[config.mk]
export PLATFORM = ihp-sg13g2
export DESIGN_NAME = rv32e_lsu_flat
export DESIGN_NICKNAME = d
export VERILOG_FILES = /design/src/rtl/rv32e_lsu_if.sv /design/src/rtl/rv32e_lsu.sv /design/src/flat_wrapper.sv
export SDC_FILE = /design/constraint.sdc
export NUM_CORES = 1
export LEC_CHECK = 0
export BUFFER_PORTS_ARGS = -buffer_cell sg13g2_buf_2
export CELL_PAD_IN_SITES_DETAIL_PLACEMENT = 1
export CELL_PAD_IN_SITES_GLOBAL_PLACEMENT = 1
export CORE_ASPECT_RATIO = 0.7
export CORE_MARGIN = 25
export CORE_UTILIZATION = 36
export DETAILED_ROUTE_END_ITERATION = 16
export GPL_TIMING_DRIVEN = 1
export PLACE_DENSITY_LB_ADDON = 0.15
export SLEW_MARGIN = 10
export SYNTH_ARGS = -nofsm -noshare
export SYNTH_HDL_FRONTEND = slang
export SYNTH_SLANG_ARGS = --single-unit
export TNS_END_PERCENT = 1
[constraint.sdc]
create_clock -name clk -period 1.1 [get_ports clk]
set_clock_uncertainty 0.1 [all_clocks]
set_input_delay 0.22 -clock clk [delete_from_list [all_inputs] [get_ports clk]]
set_output_delay 0.22 -clock clk [all_outputs]
set_load 0.01 [all_outputs]
[src/rtl/rv32e_lsu_if.sv]
// rtl/rv32e_lsu_if.sv - LSU data-bus interface (req/gnt/rvalid)
// Ports (master = LSU, slave = memory):
//   mem_req, mem_we, mem_addr[31:0], mem_wstrb[3:0], mem_wdata[31:0]  master -> slave
//   mem_gnt, mem_rvalid, mem_rdata[31:0]                              slave -> master
interface rv32e_lsu_if;
  logic        mem_req;
  logic        mem_we;
  logic [31:0] mem_addr;
  logic [3:0]  mem_wstrb;
  logic [31:0] mem_wdata;
  logic        mem_gnt;
  logic        mem_rvalid;
  logic [31:0] mem_rdata;

  modport master (
    output mem_req, mem_we, mem_addr, mem_wstrb, mem_wdata,
    input  mem_gnt, mem_rvalid, mem_rdata
  );

  modport slave (
    input  mem_req, mem_we, mem_addr, mem_wstrb, mem_wdata,
    output mem_gnt, mem_rvalid, mem_rdata
  );
endinterface

[src/rtl/rv32e_lsu.sv]
// rtl/rv32e_lsu.sv - RV32E load/store unit, one access per lsu_valid
// Ports:
//   clk, rst (sync, active-high)
//   lsu_valid, lsu_we, funct3[2:0], addr[31:0], wdata[31:0], rd_in[4:0]  access request
//   stall, done, rdata[31:0], rd_out[4:0], reg_write, exc, exc_cause[1:0] core result
//   bus (rv32e_lsu_if.master)                                           data bus
// Optional: RV32E_LSU_TIMEOUT_EN enables the bus-response watchdog (TIMEOUT_CYCLES).
module rv32e_lsu #(
  parameter int unsigned TIMEOUT_CYCLES = 255
) (
  input  logic        clk,
  input  logic        rst,
  input  logic        lsu_valid,
  input  logic        lsu_we,
  input  logic [2:0]  funct3,
  input  logic [31:0] addr,
  input  logic [31:0] wdata,
  input  logic [4:0]  rd_in,
  output logic        stall,
  output logic        done,
  output logic [31:0] rdata,
  output logic [4:0]  rd_out,
  output logic        reg_write,
  output logic        exc,
  output logic [1:0]  exc_cause,
  rv32e_lsu_if.master bus
);

  typedef enum logic [1:0] {IDLE, REQ, WAIT, DONE} state_t;

  state_t      state;
  logic        we_q;
  logic [2:0]  f3_q;
  logic [1:0]  off_q;

  logic        f3_illegal;
  logic        misaligned;
  logic [3:0]  st_wstrb;
  logic [31:0] st_wdata;
  logic [7:0]  ld_byte;
  logic [15:0] ld_half;
  logic [31:0] ld_data;
  logic        rsp_ok;

  // Request decode, evaluated on the acceptance cycle from the live inputs.
  always_comb begin
    f3_illegal = (funct3 == 3'b011) || (funct3[2:1] == 2'b11) || (funct3[2] && lsu_we);
    misaligned = ((funct3[1:0] == 2'b01) && addr[0]) ||
                 ((funct3[1:0] == 2'b10) && (addr[1:0] != 2'b00));
    case (funct3[1:0])
      2'b00:   begin st_wstrb = 4'b0001 << addr[1:0];               st_wdata = {4{wdata[7:0]}};  end
      2'b01:   begin st_wstrb = addr[1] ? 4'b1100 : 4'b0011;        st_wdata = {2{wdata[15:0]}}; end
      default: begin st_wstrb = 4'b1111;                            st_wdata = wdata;            end
    endcase
  end

  // Load extraction uses the latched size and byte offset.
  always_comb begin
    ld_byte = bus.mem_rdata[{off_q, 3'b000} +: 8];
    ld_half = off_q[1] ? bus.mem_rdata[31:16] : bus.mem_rdata[15:0];
    case (f3_q)
      3'b000:  ld_data = {{24{ld_byte[7]}}, ld_byte};
      3'b001:  ld_data = {{16{ld_half[15]}}, ld_half};
      3'b100:  ld_data = {24'h0, ld_byte};
      3'b101:  ld_data = {16'h0, ld_half};
      default: ld_data = bus.mem_rdata;
    endcase
  end

  // rvalid only counts in REQ when it arrives together with the grant.
  assign rsp_ok = ((state == REQ) && bus.mem_gnt && bus.mem_rvalid) ||
                  ((state == WAIT) && bus.mem_rvalid);

  assign stall = ((state == IDLE) && lsu_valid) || (state == REQ) || (state == WAIT);

`ifdef RV32E_LSU_TIMEOUT_EN
  localparam int TMO_W = ($clog2(TIMEOUT_CYCLES + 1) > 8) ? $clog2(TIMEOUT_CYCLES + 1) : 8;
  logic [TMO_W-1:0] tmo_cnt;
  logic             tmo_hit;
  // Counter is 0 in the first REQ cycle, so the watchdog fires on the
  // TIMEOUT_CYCLES-th cycle spent waiting and DONE lands that many cycles after REQ entry.
  assign tmo_hit = (tmo_cnt == TMO_W'(TIMEOUT_CYCLES - 1));
`else
  // The limit only matters when the watchdog is built in.
  logic unused_tmo;
  assign unused_tmo = (TIMEOUT_CYCLES != 0);
`endif

  always_ff @(posedge clk) begin
    if (rst) begin
      state         <= IDLE;
      we_q          <= 1'b0;
      f3_q          <= 3'b000;
      off_q         <= 2'b00;
      done          <= 1'b0;
      rdata         <= 32'h0;
      rd_out        <= 5'd0;
      reg_write     <= 1'b0;
      exc           <= 1'b0;
      exc_cause     <= 2'b00;
      bus.mem_req   <= 1'b0;
      bus.mem_we    <= 1'b0;
      bus.mem_addr  <= 32'h0;
      bus.mem_wstrb <= 4'b0000;
      bus.mem_wdata <= 32'h0;
`ifdef RV32E_LSU_TIMEOUT_EN
      tmo_cnt       <= '0;
`endif
    end else begin
      done      <= 1'b0;
      reg_write <= 1'b0;
      case (state)
        IDLE: begin
          if (lsu_valid) begin
            we_q   <= lsu_we;
            f3_q   <= funct3;
            off_q  <= addr[1:0];
            rd_out <= rd_in;
            rdata  <= 32'h0;
            if (f3_illegal) begin
              state     <= DONE;
              done      <= 1'b1;
              exc       <= 1'b1;
              exc_cause <= 2'b10;
            end else if (misaligned) begin
              state     <= DONE;
              done      <= 1'b1;
              exc       <= 1'b1;
              exc_cause <= 2'b01;
            end else begin
              state         <= REQ;
              exc           <= 1'b0;
              exc_cause     <= 2'b00;
              bus.mem_req   <= 1'b1;
              bus.mem_we    <= lsu_we;
              bus.mem_addr  <= {addr[31:2], 2'b00};
              bus.mem_wstrb <= lsu_we ? st_wstrb : 4'b0000;
              bus.mem_wdata <= st_wdata;
`ifdef RV32E_LSU_TIMEOUT_EN
              tmo_cnt       <= '0;
`endif
            end
          end
        end
        REQ, WAIT: begin
`ifdef RV32E_LSU_TIMEOUT_EN
          tmo_cnt <= tmo_cnt + 1'b1;
`endif
          if (rsp_ok) begin
            state       <= DONE;
            done        <= 1'b1;
            bus.mem_req <= 1'b0;
            rdata       <= we_q ? 32'h0 : ld_data;
            reg_write   <= ~we_q;
          end
`ifdef RV32E_LSU_TIMEOUT_EN
          else if (tmo_hit) begin
            state       <= DONE;
            done        <= 1'b1;
            bus.mem_req <= 1'b0;
            exc         <= 1'b1;
            exc_cause   <= 2'b11;
            rdata       <= 32'h0;
          end
`endif
          else if ((state == REQ) && bus.mem_gnt) begin
            state       <= WAIT;
            bus.mem_req <= 1'b0;
          end
        end
        DONE: begin
          state     <= IDLE;
          exc       <= 1'b0;
          exc_cause <= 2'b00;
        end
        default: state <= IDLE;
      endcase
    end
  end

endmodule

[src/flat_wrapper.sv]
// flat-port wrapper written by rule: the top's interface ports become plain ports
module rv32e_lsu_flat 
#(
  parameter int unsigned TIMEOUT_CYCLES = 255
)
  (clk, rst, lsu_valid, lsu_we, funct3, addr, wdata, rd_in, stall, done, rdata, rd_out, reg_write, exc, exc_cause, bus_mem_req, bus_mem_we, bus_mem_addr, bus_mem_wstrb, bus_mem_wdata, bus_mem_gnt, bus_mem_rvalid, bus_mem_rdata);
  rv32e_lsu_if bus_i ();
  input  logic clk;
  input  logic rst;
  input  logic lsu_valid;
  input  logic lsu_we;
  input  logic [2:0] funct3;
  input  logic [31:0] addr;
  input  logic [31:0] wdata;
  input  logic [4:0] rd_in;
  output logic stall;
  output logic done;
  output logic [31:0] rdata;
  output logic [4:0] rd_out;
  output logic reg_write;
  output logic exc;
  output logic [1:0] exc_cause;
  output wire logic [$bits(bus_i.mem_req)-1:0] bus_mem_req;
  output wire logic [$bits(bus_i.mem_we)-1:0] bus_mem_we;
  output wire logic [$bits(bus_i.mem_addr)-1:0] bus_mem_addr;
  output wire logic [$bits(bus_i.mem_wstrb)-1:0] bus_mem_wstrb;
  output wire logic [$bits(bus_i.mem_wdata)-1:0] bus_mem_wdata;
  input wire logic [$bits(bus_i.mem_gnt)-1:0] bus_mem_gnt;
  input wire logic [$bits(bus_i.mem_rvalid)-1:0] bus_mem_rvalid;
  input wire logic [$bits(bus_i.mem_rdata)-1:0] bus_mem_rdata;
  assign bus_mem_req = bus_i.mem_req;
  assign bus_mem_we = bus_i.mem_we;
  assign bus_mem_addr = bus_i.mem_addr;
  assign bus_mem_wstrb = bus_i.mem_wstrb;
  assign bus_mem_wdata = bus_i.mem_wdata;
  assign bus_i.mem_gnt = bus_mem_gnt;
  assign bus_i.mem_rvalid = bus_mem_rvalid;
  assign bus_i.mem_rdata = bus_mem_rdata;
  rv32e_lsu #(.TIMEOUT_CYCLES(TIMEOUT_CYCLES)) u_core (.clk(clk), .rst(rst), .lsu_valid(lsu_valid), .lsu_we(lsu_we), .funct3(funct3), .addr(addr), .wdata(wdata), .rd_in(rd_in), .stall(stall), .done(done), .rdata(rdata), .rd_out(rd_out), .reg_write(reg_write), .exc(exc), .exc_cause(exc_cause), .bus(bus_i));
endmodule
==> out/results.ini, run 1 <==
[floorplanning]
die_x_um=258.5
nWellTaps=0
die_area_um2=50640
dieHeight_um=195.9
io_pins=223
rows=38
coreArea_um2=29850
start_util_pct=36.68

[power_and_ir_drop]
p_sw_mw=2.655
power_frac_seq_pct=44.5
power_mw=13.94
pwr-share-clk_pct=43.7
power_density_nw_per_um2=774.7
comb_power_share_pct=11.8
switching_share_pct=19.05
p_int_mw=11.28
ir_drop_uv=28510
leakage_nw=777.1

[grt]
gr-total-overflow=0
grt_pass1_vias=7180
antenna_found_initial=0
grt_pass1_wl_um=52850
grt_usage_pct=9.237
grt_max_degree=17

[finish]
drive_above_1_share_pct=35.89
fin_area_um2=17990
diodes=0
seqCellArea_um2=5786
layout_common_cells=buf_2 (240), nand2_1 (133), tiehi (118), dfrbpq_1 (115), buf_1 (81)
multi_input_area_um2=4786
final_net_count=1328
final_common_cell=buf_2
nFillCells=1941
area.growth.synth_to_final_pct=64.25

[timing]
setup_violations=79
hold_viol=0
fin_crit_ns=1.247
rsz0062_at_grt=true
slew-limit-headroom_pct=91.68
maxSlewViolCount=0
setup_ws_ns=-0.1475
tns_ns=-5.212
worstMarginPinSlew_ns=0.2087
finalCritPeriodShare_pct=113.4
fmax_mhz=801.6
drv_fanout=1

[critical_path]
r2r_setup_slack_ns=-0.12
crit-reg2reg-launch=u_core.state[1]$_SDFFE_PP0P_
critPathMaxFanout=4
cp.required_ns=0.78
reg2reg_depth=10
r2r-end=u_core.rdata[27]$_SDFFE_PP0P_
cp_data_arrival_time_ns=0.93
endpoint_kind=primary output
startpoint_type=register
path_class=reg2out

[drt]
wirelength_um=35660
drt_iter0_markers=302
vias=6296
drc=0
final_antenna_net_count=0
firstDrtPassIters=4
avgRoutedWirePerCell_um=29.08
vias_per_cell=5.135

[placement]
hpwl_um=27740
place_area_um2=14950
place_congestion=0.5715
io_buffers=220

[min_path]
hold_start=wdata[30]
worstHoldEndpoint=u_core.bus.mem_wdata[30]$_SDFFE_PP0P_
hold_path_class=in2reg
worstHoldPathCells=5

[clock_network]
h-tree-depth=5
clock_path_buffers=3
root_buffer=buf_8
cts_tree=done
cts_buffers=49
clkSinkCount=118
insertion_delay_ns=0.36
clk_pin_slew_worst_paths_ns=0.02

[synthesis]
netlist_instances=675
synth-simple-area-share_pct=23.13
muxShareOfSynthArea_pct=2.651
synthesis.area_um2=10950
ys_seq_elements=118
yosys.area_share.xor_xnor_pct=0
synth.yosys.seq_area_share_pct=52.79
synth_comb_area_leader=simple AND/OR/NAND/NOR gates
ys_warn_count=1
synth_cell_types=31
syn_avg_cell_area_um2=16.22
synth_compound_area_share_pct=14.50
synth_flop_cell=dfrbpq_1

[status]
failed_checks=fanout limit, setup timing
outcome=finished with violations

[flow_run]
drv_cap=0

-- worst max-delay path by stage --
stage	from	endpoint	cells past startpoint
2_1_floorplan	u_core.state[0]$_SDFFE_PP0P_	u_core.rdata[21]$_SDFFE_PP0P_	9
3_3_place_gp	lsu_we	u_core.bus.mem_wdata[25]$_SDFFE_PP0P_	9
3_5_place_dp	lsu_we	u_core.bus.mem_wdata[25]$_SDFFE_PP0P_	9
4_1_cts	u_core.state[1]$_SDFFE_PP0P_	stall	5
5_1_grt	u_core.state[1]$_SDFFE_PP0P_	stall	5
6_report	u_core.state[1]$_SDFFE_PP0P_	stall	5
-- critical path, cell delays in order (launching register included) --
cell,delay (ns)
dfrbpq_2,0.19
buf_8,0.08
buf_16,0.07
nor3_2,0.09
nor2b_2,0.05
buf_2,0.09
-- cell type report --
class,instances,share of cell area (%)
clock inverter,10,0.3026
tie,120,4.842
multi-input combinational,487,26.61
timing repair buffer,433,27.42
sequential,118,32.17
clock buffer,49,8.362
inverter,9,0.3026
-- registers in the layout, summed over array words and instances, names as in the netlist, 2 cells and up --
signal	cells
u_core.f3_q	3
u_core.rd_out	5
u_core.exc_cause	2
u_core.bus.mem_wdata	32
u_core.state	2
u_core.off_q	2
u_core.bus.mem_addr	30
u_core.bus.mem_wstrb	4
u_core.rdata	32
-- cells by family (layout without fill, tap and decap cells) --
| family | count (synthesis) | count (layout) |
|---|---|---|
| AND/OR/NAND/NOR | 312 | 312 |
| flip-flops | 118 | 118 |
| other | 2 | 120 |
| buffers and inverters | 68 | 501 |
| AO/OA/AOI/OAI | 159 | 159 |
| multiplexers | 16 | 16 |
-- power groups by stage --
stage / sequential, mW / combinational, mW / clock, mW
after floorplan: 6.25 / 0.654 / 0
after global placement: 6.23 / 1.36 / 0
after detailed placement: 6.24 / 1.38 / 0
after CTS: 6.20 / 1.58 / 6.17
after global routing: 6.21 / 1.80 / 6.41
final: 6.20 / 1.64 / 6.09
-- cell usage after synthesis, types with 2 or more instances --
library cell	count	area, um2
buf_1	26	188.7
nand3_1	30	272.2
nand3b_1	2	25.40
a21oi_1	91	825.6
nor3_1	19	172.4
nor2b_1	19	172.4
nand2b_1	7	63.50
mux2_1	16	290.3
buf_2	15	136.1
a21o_1	12	152.4
nor4_1	4	43.55
or3_1	4	50.80
a22oi_1	27	292.9
nor2_1	40	290.3
nand2_1	169	1227
nor4_2	3	65.32
o21ai_1	19	172.4
buf_8	12	283.0
dfrbpq_1	118	5781
and2_1	10	90.72
a221oi_1	9	130.6
buf_4	6	87.09
inv_1	9	48.99
-- per-stage QoR --
| stage | worst slack [ns] | utilization (%) | instances | hold WS, ns |
|---|---|---|---|---|
| 5_1_grt | -0.2227 | 60.25 | 1226 | 0.01277 |
| 3_5_place_dp | -0.1991 | 50.09 | 1099 | 0.1847 |
| 2_1_floorplan | -0.07624 | - | 793 | 0.1870 |
| 4_1_cts | -0.1654 | 59.27 | 1225 | 0.01678 |
| 3_3_place_gp | -0.1668 | 50.09 | 1099 | 0.1740 |
| 6_report | -0.1475 | 60.25 | 1226 | 0.03510 |
-- per-layer routing --
layer   track usage, %  vias up  routed length (um)
Metal3           15.92       41               16560
Metal1               -     3367                   -
Metal4         0.06778        0                 420
Metal5               0        -                   0
Metal2           21.45     2888               18680
-- repair_timing --
| action | 4_1_cts | 5_1_grt |
|---|---|---|
| resized for setup | 26 | 55 |
| pin swaps | 5 | 22 |
| endpoints found under the hold margin | 61 | 0 |
| setup buffers | 6 | 1 |
| hold buffers | 61 | 0 |
| setup endpoints to repair | 111 | 113 |
(Power assumes the default switching activity.)
==> run 2, diff against run 1 <==
--- a/config.mk
+++ b/config.mk
@@ -10,7 +10,7 @@
 export CELL_PAD_IN_SITES_GLOBAL_PLACEMENT = 1
 export CORE_ASPECT_RATIO = 0.7
 export CORE_MARGIN = 25
-export CORE_UTILIZATION = 36
+export CORE_UTILIZATION = 43
 export DETAILED_ROUTE_END_ITERATION = 16
 export GPL_TIMING_DRIVEN = 1
 export PLACE_DENSITY_LB_ADDON = 0.15
==> constraint.sdc (replaced) <==
create_clock -name clk -period 1.5 [get_ports clk]
set_clock_uncertainty 0.1 [all_clocks]
set_input_delay 0.3 -clock clk [delete_from_list [all_inputs] [get_ports clk]]
set_output_delay 0.3 -clock clk [all_outputs]
set_load 0.01 [all_outputs]
==> out/results.ini, run 2 (synthesis gave the netlist of run 1 again) <==
[status]
outcome=finished with violations  ; unchanged
failed_checks=fanout limit  ; was fanout limit, setup timing

[power_and_ir_drop]
p_sw_mw=1.951  ; was 2.655 mW
comb_power_share_pct=9.4  ; was 11.8%
power_frac_seq_pct=45.5  ; was 44.5%
power_mw=10.00  ; was 13.94 mW
leakage_nw=532.2  ; was 777.1 nW
switching_share_pct=19.50  ; was 19.05%
pwr-share-clk_pct=45.2  ; was 43.7%
p_int_mw=8.052  ; was 11.28 mW
ir_drop_uv=11190  ; was 28510 uV
power_density_nw_per_um2=628.1  ; was 774.7 nW/um2

[critical_path]
startpoint_type=register  ; unchanged
endpoint_kind=primary output  ; unchanged
critPathMaxFanout=6  ; was 4
critical_path.startpoint=u_core.state[0]$_SDFFE_PP0P_  ; was u_core.state[1]$_SDFFE_PP0P_
reg2reg_depth=8  ; was 10
path_class=reg2out  ; unchanged
cp_data_arrival_time_ns=1.05  ; was 0.93 ns
r2r-end=u_core.bus.mem_addr[12]$_SDFFE_PP0P_  ; was u_core.rdata[27]$_SDFFE_PP0P_
r2r_setup_slack_ns=0.08  ; was -0.12 ns
endpoint=stall  ; unchanged
crit-reg2reg-launch=u_core.state[0]$_SDFFE_PP0P_  ; was u_core.state[1]$_SDFFE_PP0P_
cp.required_ns=1.10  ; was 0.78 ns

[finish]
final_common_cell=buf_2  ; unchanged
nFillCells=1595  ; was 1941
reg_top3=u_core.bus.mem_wdata x32, u_core.rdata x32, u_core.bus.mem_addr x30  ; unchanged
instances_no_fill=1125  ; was 1226
area.growth.synth_to_final_pct=45.41  ; was 64.25%
final_net_count=1227  ; was 1328
drive_above_1_share_pct=27.29  ; was 35.89%
multi_input_area_um2=4422  ; was 4786 um2
seqCellArea_um2=5782  ; was 5786 um2
diodes=0  ; unchanged
layout_common_cells=buf_2 (236), nand2_1 (169), tiehi (118), dfrbpq_1 (117), a21oi_1 (91)  ; was buf_2 (240), nand2_1 (133), tiehi (118), dfrbpq_1 (115), buf_1 (81)

[clock_network]
clkSinkCount=118  ; unchanged
h-tree-depth=5  ; unchanged
insertion_delay_ns=0.37  ; was 0.36 ns
cts_buffers=49  ; unchanged
cts_setup_buffers=0  ; was 6
root_buffer=buf_8  ; unchanged
cts_tree=done  ; unchanged
clk_pin_slew_worst_paths_ns=0.02  ; about the same
clock_path_buffers=3  ; unchanged

[drt]
drc=0  ; unchanged
vias_per_cell=5.657  ; was 5.135
wirelength_um=37410  ; was 35660 um
vias=6364  ; was 6296
firstDrtPassIters=5  ; was 4
drt_iter0_markers=417  ; was 302
final_antenna_net_count=0  ; unchanged
avgRoutedWirePerCell_um=33.25  ; was 29.08 um

[timing]
fmax_mhz=690.5
fin_crit_ns=1.448
hold_viol=0  ; unchanged
setup_violations=0  ; was 79
rsz0062_at_grt=true  ; unchanged
drv_fanout=1  ; unchanged
slew-limit-headroom_pct=87.80  ; was 91.68%
maxSlewViolCount=0  ; unchanged
finalCritPeriodShare_pct=96.54
worstMarginPinSlew_ns=0.3060  ; was 0.2087 ns

[placement]
dp.cells=1038  ; was 1099
hpwl_um=28890  ; was 27740 um
place_congestion=0.5708  ; was 0.5715
io_buffers=220  ; unchanged

[floorplanning]
die_x_um=240.7  ; was 258.5 um
start_util_pct=44.83  ; was 36.68%
dieHeight_um=183.5  ; was 195.9 um
io_pins=223  ; unchanged
nWellTaps=0  ; unchanged
coreArea_um2=24430  ; was 29850 um2
die_area_um2=44180  ; was 50640 um2
rows=34  ; was 38

[grt]
gr-total-overflow=0  ; unchanged
grt_max_degree=17  ; unchanged
grt_pass1_vias=6818  ; was 7180
antenna_found_initial=0  ; unchanged
grt_usage_pct=10.95  ; was 9.237%
grt_pass1_wl_um=53810  ; was 52850 um

[flow_run]
drv_cap=0  ; unchanged

[min_path]
hold_path_class=in2reg  ; unchanged

[run 2: worst max-delay path, cell delays in order (launching register included)]
cell      delay (ns)
dfrbpq_2        0.22
buf_4           0.13
nand2_1         0.12
nor2b_1         0.12
buf_2           0.10
[run 2: power by group through the flow]
stage / clock [mW] / sequential, mW / combinational [mW]
final: 4.52 / 4.55 / 0.936
after global routing: 4.71 / 4.56 / 1.03
after CTS: 4.51 / 4.55 / 0.907
after detailed placement: 0 / 4.58 / 0.856
after global placement: 0 / 4.57 / 0.818
after floorplan: 0 / 4.58 / 0.454
[run 2: timing repair]
item                                    4_1_cts  5_1_grt
hold endpoints to repair                     23        5
gates cloned                                  0        0
gates resized for setup                       3        4
endpoints found under the setup margin        1       10
hold buffers                                 23        5
[run 2: per-stage QoR]
stage | TNS (ns) | area, um2 | util (%) | hold WS (ns) | setup slack (ns)
finish | 0 | 15930 | 65.19 | 0.02156 | 0.05183
global route | -0.08191 | 15930 | 65.19 | 0.006380 | -0.05635
CTS | 0 | 15830 | 64.81 | 0.0003484 | 0.002276
detailed placement | -0.9445 | 13880 | 56.83 | 0.1841 | -0.08369
global placement | 0 | 13880 | 56.83 | 0.1745 | 0.03088
floorplan | 0 | 11810 | - | 0.1870 | 0.2122
[run 2: layer usage]
metal	up-vias	track usage, %	part of all wire, %	wire (um)
Metal1	3166	-	-	-
Metal2	3058	27.92	55	20710
Metal3	138	16.92	42	15820
Metal4	2	0.1779	2.3	859
Metal5	-	0	0.067	25
[run 2: layout make-up]
type,instances,share of cell area [%]
clock inverter,10,0.3418
clock buffer,49,9.445
inverter,9,0.3076
timing repair buffer,332,20.36
multi-input combinational,487,27.77
tie,120,5.469
sequential,118,36.31
[run 2: worst min-delay path by stage]
| stage | startpoint | end | slack (ns) | depth (start not counted) |
|---|---|---|---|---|
| floorplan | u_core.rdata[4]$_SDFFE_PP0P_ | u_core.rdata[4]$_SDFFE_PP0P_ | 0.19 | 2 |
| global placement | u_core.rdata[4]$_SDFFE_PP0P_ | u_core.rdata[4]$_SDFFE_PP0P_ | 0.17 | 2 |
| detailed placement | u_core.rdata[1]$_SDFFE_PP0P_ | u_core.rdata[1]$_SDFFE_PP0P_ | 0.18 | 2 |
| CTS | rd_in[1] | u_core.rd_out[1]$_SDFFE_PP0P_ | 0.0003 | 3 |
| global route | addr[7] | u_core.bus.mem_addr[7]$_SDFFE_PP0P_ | 0.006 | 3 |
| finish | addr[7] | u_core.bus.mem_addr[7]$_SDFFE_PP0P_ | 0.02 | 3 |
==> run 3, diff against run 2 <==
--- a/config.mk
+++ b/config.mk
@@ -14,6 +14,7 @@
 export DETAILED_ROUTE_END_ITERATION = 16
 export GPL_TIMING_DRIVEN = 1
 export PLACE_DENSITY_LB_ADDON = 0.15
+export REMOVE_ABC_BUFFERS = 1
 export SLEW_MARGIN = 10
 export SYNTH_ARGS = -nofsm -noshare
 export SYNTH_HDL_FRONTEND = slang
==> out/results.ini, run 3 (synthesis gave the netlist of run 1 again) <==
[critical_path]
reg2reg_depth=6  ; was 8
r2r_setup_slack_ns=0.06  ; was 0.08 ns
cp_slowest_cell=dfrbpq_1  ; was dfrbpq_2
cp.required_ns=1.64  ; was 1.10 ns
path_class=reg2reg  ; was reg2out
path_cells=nand3b_1, and2_1, or3_1, or3_1, buf_1, nand2_1  ; was buf_4, nand2_1, nor2b_1, buf_2
startpoint_type=register  ; unchanged
cp_common_cell=or3_1
critPathMaxFanout=8  ; was 6
r2r-end=u_core.rdata[27]$_SDFFE_PP0P_  ; was u_core.bus.mem_addr[12]$_SDFFE_PP0P_
cp_data_arrival_time_ns=1.58  ; was 1.05 ns
cpPeakStageDelay_ns=0.25  ; was 0.22 ns
crit-reg2reg-launch=u_core.state[0]$_SDFFE_PP0P_  ; unchanged
endpoint_kind=register  ; was primary output

[min_path]
hold_start=addr[28]  ; was addr[7]
worstHoldPathCells=3  ; unchanged
worstHoldEndpoint=u_core.bus.mem_addr[28]$_SDFFE_PP0P_  ; was u_core.bus.mem_addr[7]$_SDFFE_PP0P_
hold_path_class=in2reg  ; unchanged

[placement]
hpwl_um=27320  ; was 28890 um
io_buffers=220  ; unchanged
place_area_um2=13780  ; was 13880 um2
place_congestion=0.5723  ; was 0.5708

[finish]
final_net_count=1213  ; was 1227
drive_above_1_share_pct=27.45  ; was 27.29%
nFillCells=1638  ; was 1595
fin_area_um2=15610  ; was 15930 um2
final_common_cell=buf_2  ; unchanged
area.growth.synth_to_final_pct=42.51  ; was 45.41%
layout_common_cells=buf_2 (240), nand2_1 (168), dfrbpq_1 (118), tiehi (118), a21oi_1 (90)  ; was buf_2 (236), nand2_1 (169), tiehi (118), dfrbpq_1 (117), a21oi_1 (91)
diodes=0  ; unchanged
reg_top3=u_core.bus.mem_wdata x32, u_core.rdata x32, u_core.bus.mem_addr x30  ; unchanged
utilization_pct=63.89  ; was 65.19%

[grt]
antenna_found_initial=0  ; unchanged
grt_max_degree=17  ; unchanged
grt_pass1_wl_um=50630  ; was 53810 um
grt_usage_pct=10.14  ; was 10.95%
grt_pass1_vias=6648  ; was 6818
gr-total-overflow=0  ; unchanged

[floorplanning]
start_util_pct=44.83  ; unchanged
rows=34  ; unchanged
coreArea_um2=24430  ; unchanged
io_pins=223  ; unchanged
nWellTaps=0  ; unchanged
die_x_um=240.7  ; unchanged
die_area_um2=44180  ; unchanged
dieHeight_um=183.5  ; unchanged

[clock_network]
h-tree-depth=5  ; unchanged
cts_buffers=49  ; unchanged
clk_pin_slew_worst_paths_ns=0.02  ; about the same
cts_tree=done  ; unchanged
insertion_delay_ns=0.36  ; was 0.37 ns
root_buffer=buf_8  ; unchanged
clock_path_buffers=3  ; unchanged
clkSinkCount=118  ; unchanged

[timing]
slew-limit-headroom_pct=87.72  ; was 87.80%
drv_fanout=1  ; unchanged
tns_ns=0  ; unchanged
maxSlewViolCount=0  ; unchanged
finalCritPeriodShare_pct=95.96  ; was 96.54%
worstMarginPinSlew_ns=0.3079  ; was 0.3060 ns
hold_viol=0  ; unchanged
fmax_mhz=694.8  ; was 690.5 MHz
fin_crit_ns=1.439  ; was 1.448 ns
setup_violations=0  ; unchanged
hold_slack_ns=0.01430  ; was 0.02156 ns

[drt]
drt_iter0_markers=271  ; was 417
vias=6190  ; was 6364
final_antenna_net_count=0  ; unchanged
firstDrtPassIters=4  ; was 5
vias_per_cell=5.572  ; was 5.657
drc=0  ; unchanged
avgRoutedWirePerCell_um=31.09  ; was 33.25 um
wirelength_um=34540  ; was 37410 um

[power_and_ir_drop]
ir_drop_uv=20390  ; was 11190 uV
power_density_nw_per_um2=632.3  ; was 628.1 nW/um2
switching_share_pct=18.77  ; was 19.50%
p_sw_mw=1.853  ; was 1.951 mW
pwr-share-clk_pct=45.0  ; was 45.2%
power_frac_seq_pct=46.1  ; was 45.5%
power_mw=9.868  ; was 10.00 mW
leakage_nw=542.4  ; was 532.2 nW
p_int_mw=8.015  ; was 8.052 mW
comb_power_share_pct=8.8  ; was 9.4%

[flow_run]
drv_cap=0  ; unchanged

[status]
outcome=finished with violations  ; unchanged
failed_checks=fanout limit  ; unchanged

-- run 3: cell types whose count changed in the layout (fill, tap and decap cells not counted), sizes merged --
cell and delta:
dlygate4sd3 -14
-- run 3: cell type report --
| type | count | area [um2] | area share (%) |
|---|---|---|---|
| multi-input cells | 487 | 4436 | 28.42 |
| tie cells | 120 | 870.9 | 5.580 |
| clock inverters | 10 | 54.43 | 0.3488 |
| inverters | 9 | 50.80 | 0.3255 |
| flip-flops and latches | 118 | 5781 | 37.04 |
| repair buffers | 318 | 2910 | 18.65 |
| clock buffers | 49 | 1504 | 9.637 |
-- run 3: worst max path at each step --
stage	from	to	slack [ns]	cells past startpoint
floorplan	lsu_valid	u_core.bus.mem_addr[10]$_SDFFE_PP0P_	-0.61	5
global placement	bus_mem_gnt	u_core.rdata[24]$_SDFFE_PP0P_	0.06	7
CTS	u_core.state[0]$_SDFFE_PP0P_	stall	0.008	4
finish	u_core.state[0]$_SDFFE_PP0P_	u_core.rdata[27]$_SDFFE_PP0P_	0.06	6
global route	u_core.state[1]$_SDFFE_PP0P_	stall	-0.003	4
detailed placement	addr[0]	u_core.bus.mem_addr[17]$_SDFFE_PP0P_	-0.03	8
-- run 3: what timing repair did --
action / in CTS / in global routing
setup buffers: 0 / 1
pin swaps: 0 / 1
setup endpoints to repair: 2 / 38
endpoints found under the hold margin: 11 / 3
gates resized for setup: 2 / 7
hold buffers: 11 / 3
-- run 3: per-stage QoR --
step | std cells | setup WS [ns]
floorplan | 734 | -0.6062
global placement | 1037 | 0.06172
detailed placement | 1037 | -0.03266
CTS | 1107 | 0.007663
global route | 1111 | -0.003185
finish | 1111 | 0.06065
-- run 3: critical path: cells and delay by family, from the launching register on --
family,cells,cell delay [ns]
and+or+nand+nor,5,0.77
buffers and inverters,1,0.18
DFF,1,0.25
-- run 3: routing by layer --
metal / vias up / GRT usage (%) / wire length [um]
Metal3: 120 / 15.64 / 14750
Metal5: - / 0 / 21
Metal1: 3141 / - / -
Metal4: 3 / 0.08893 / 599
Metal2: 2926 / 25.99 / 19170
-- run 3: power by group through the flow --
stage	clock, mW	combinational (mW)	sequential (mW)
after floorplan	0	0.328	4.60
after global placement	0	0.789	4.57
after detailed placement	0	0.820	4.58
after CTS	4.47	0.851	4.55
after global routing	4.64	0.964	4.56
final	4.44	0.873	4.55
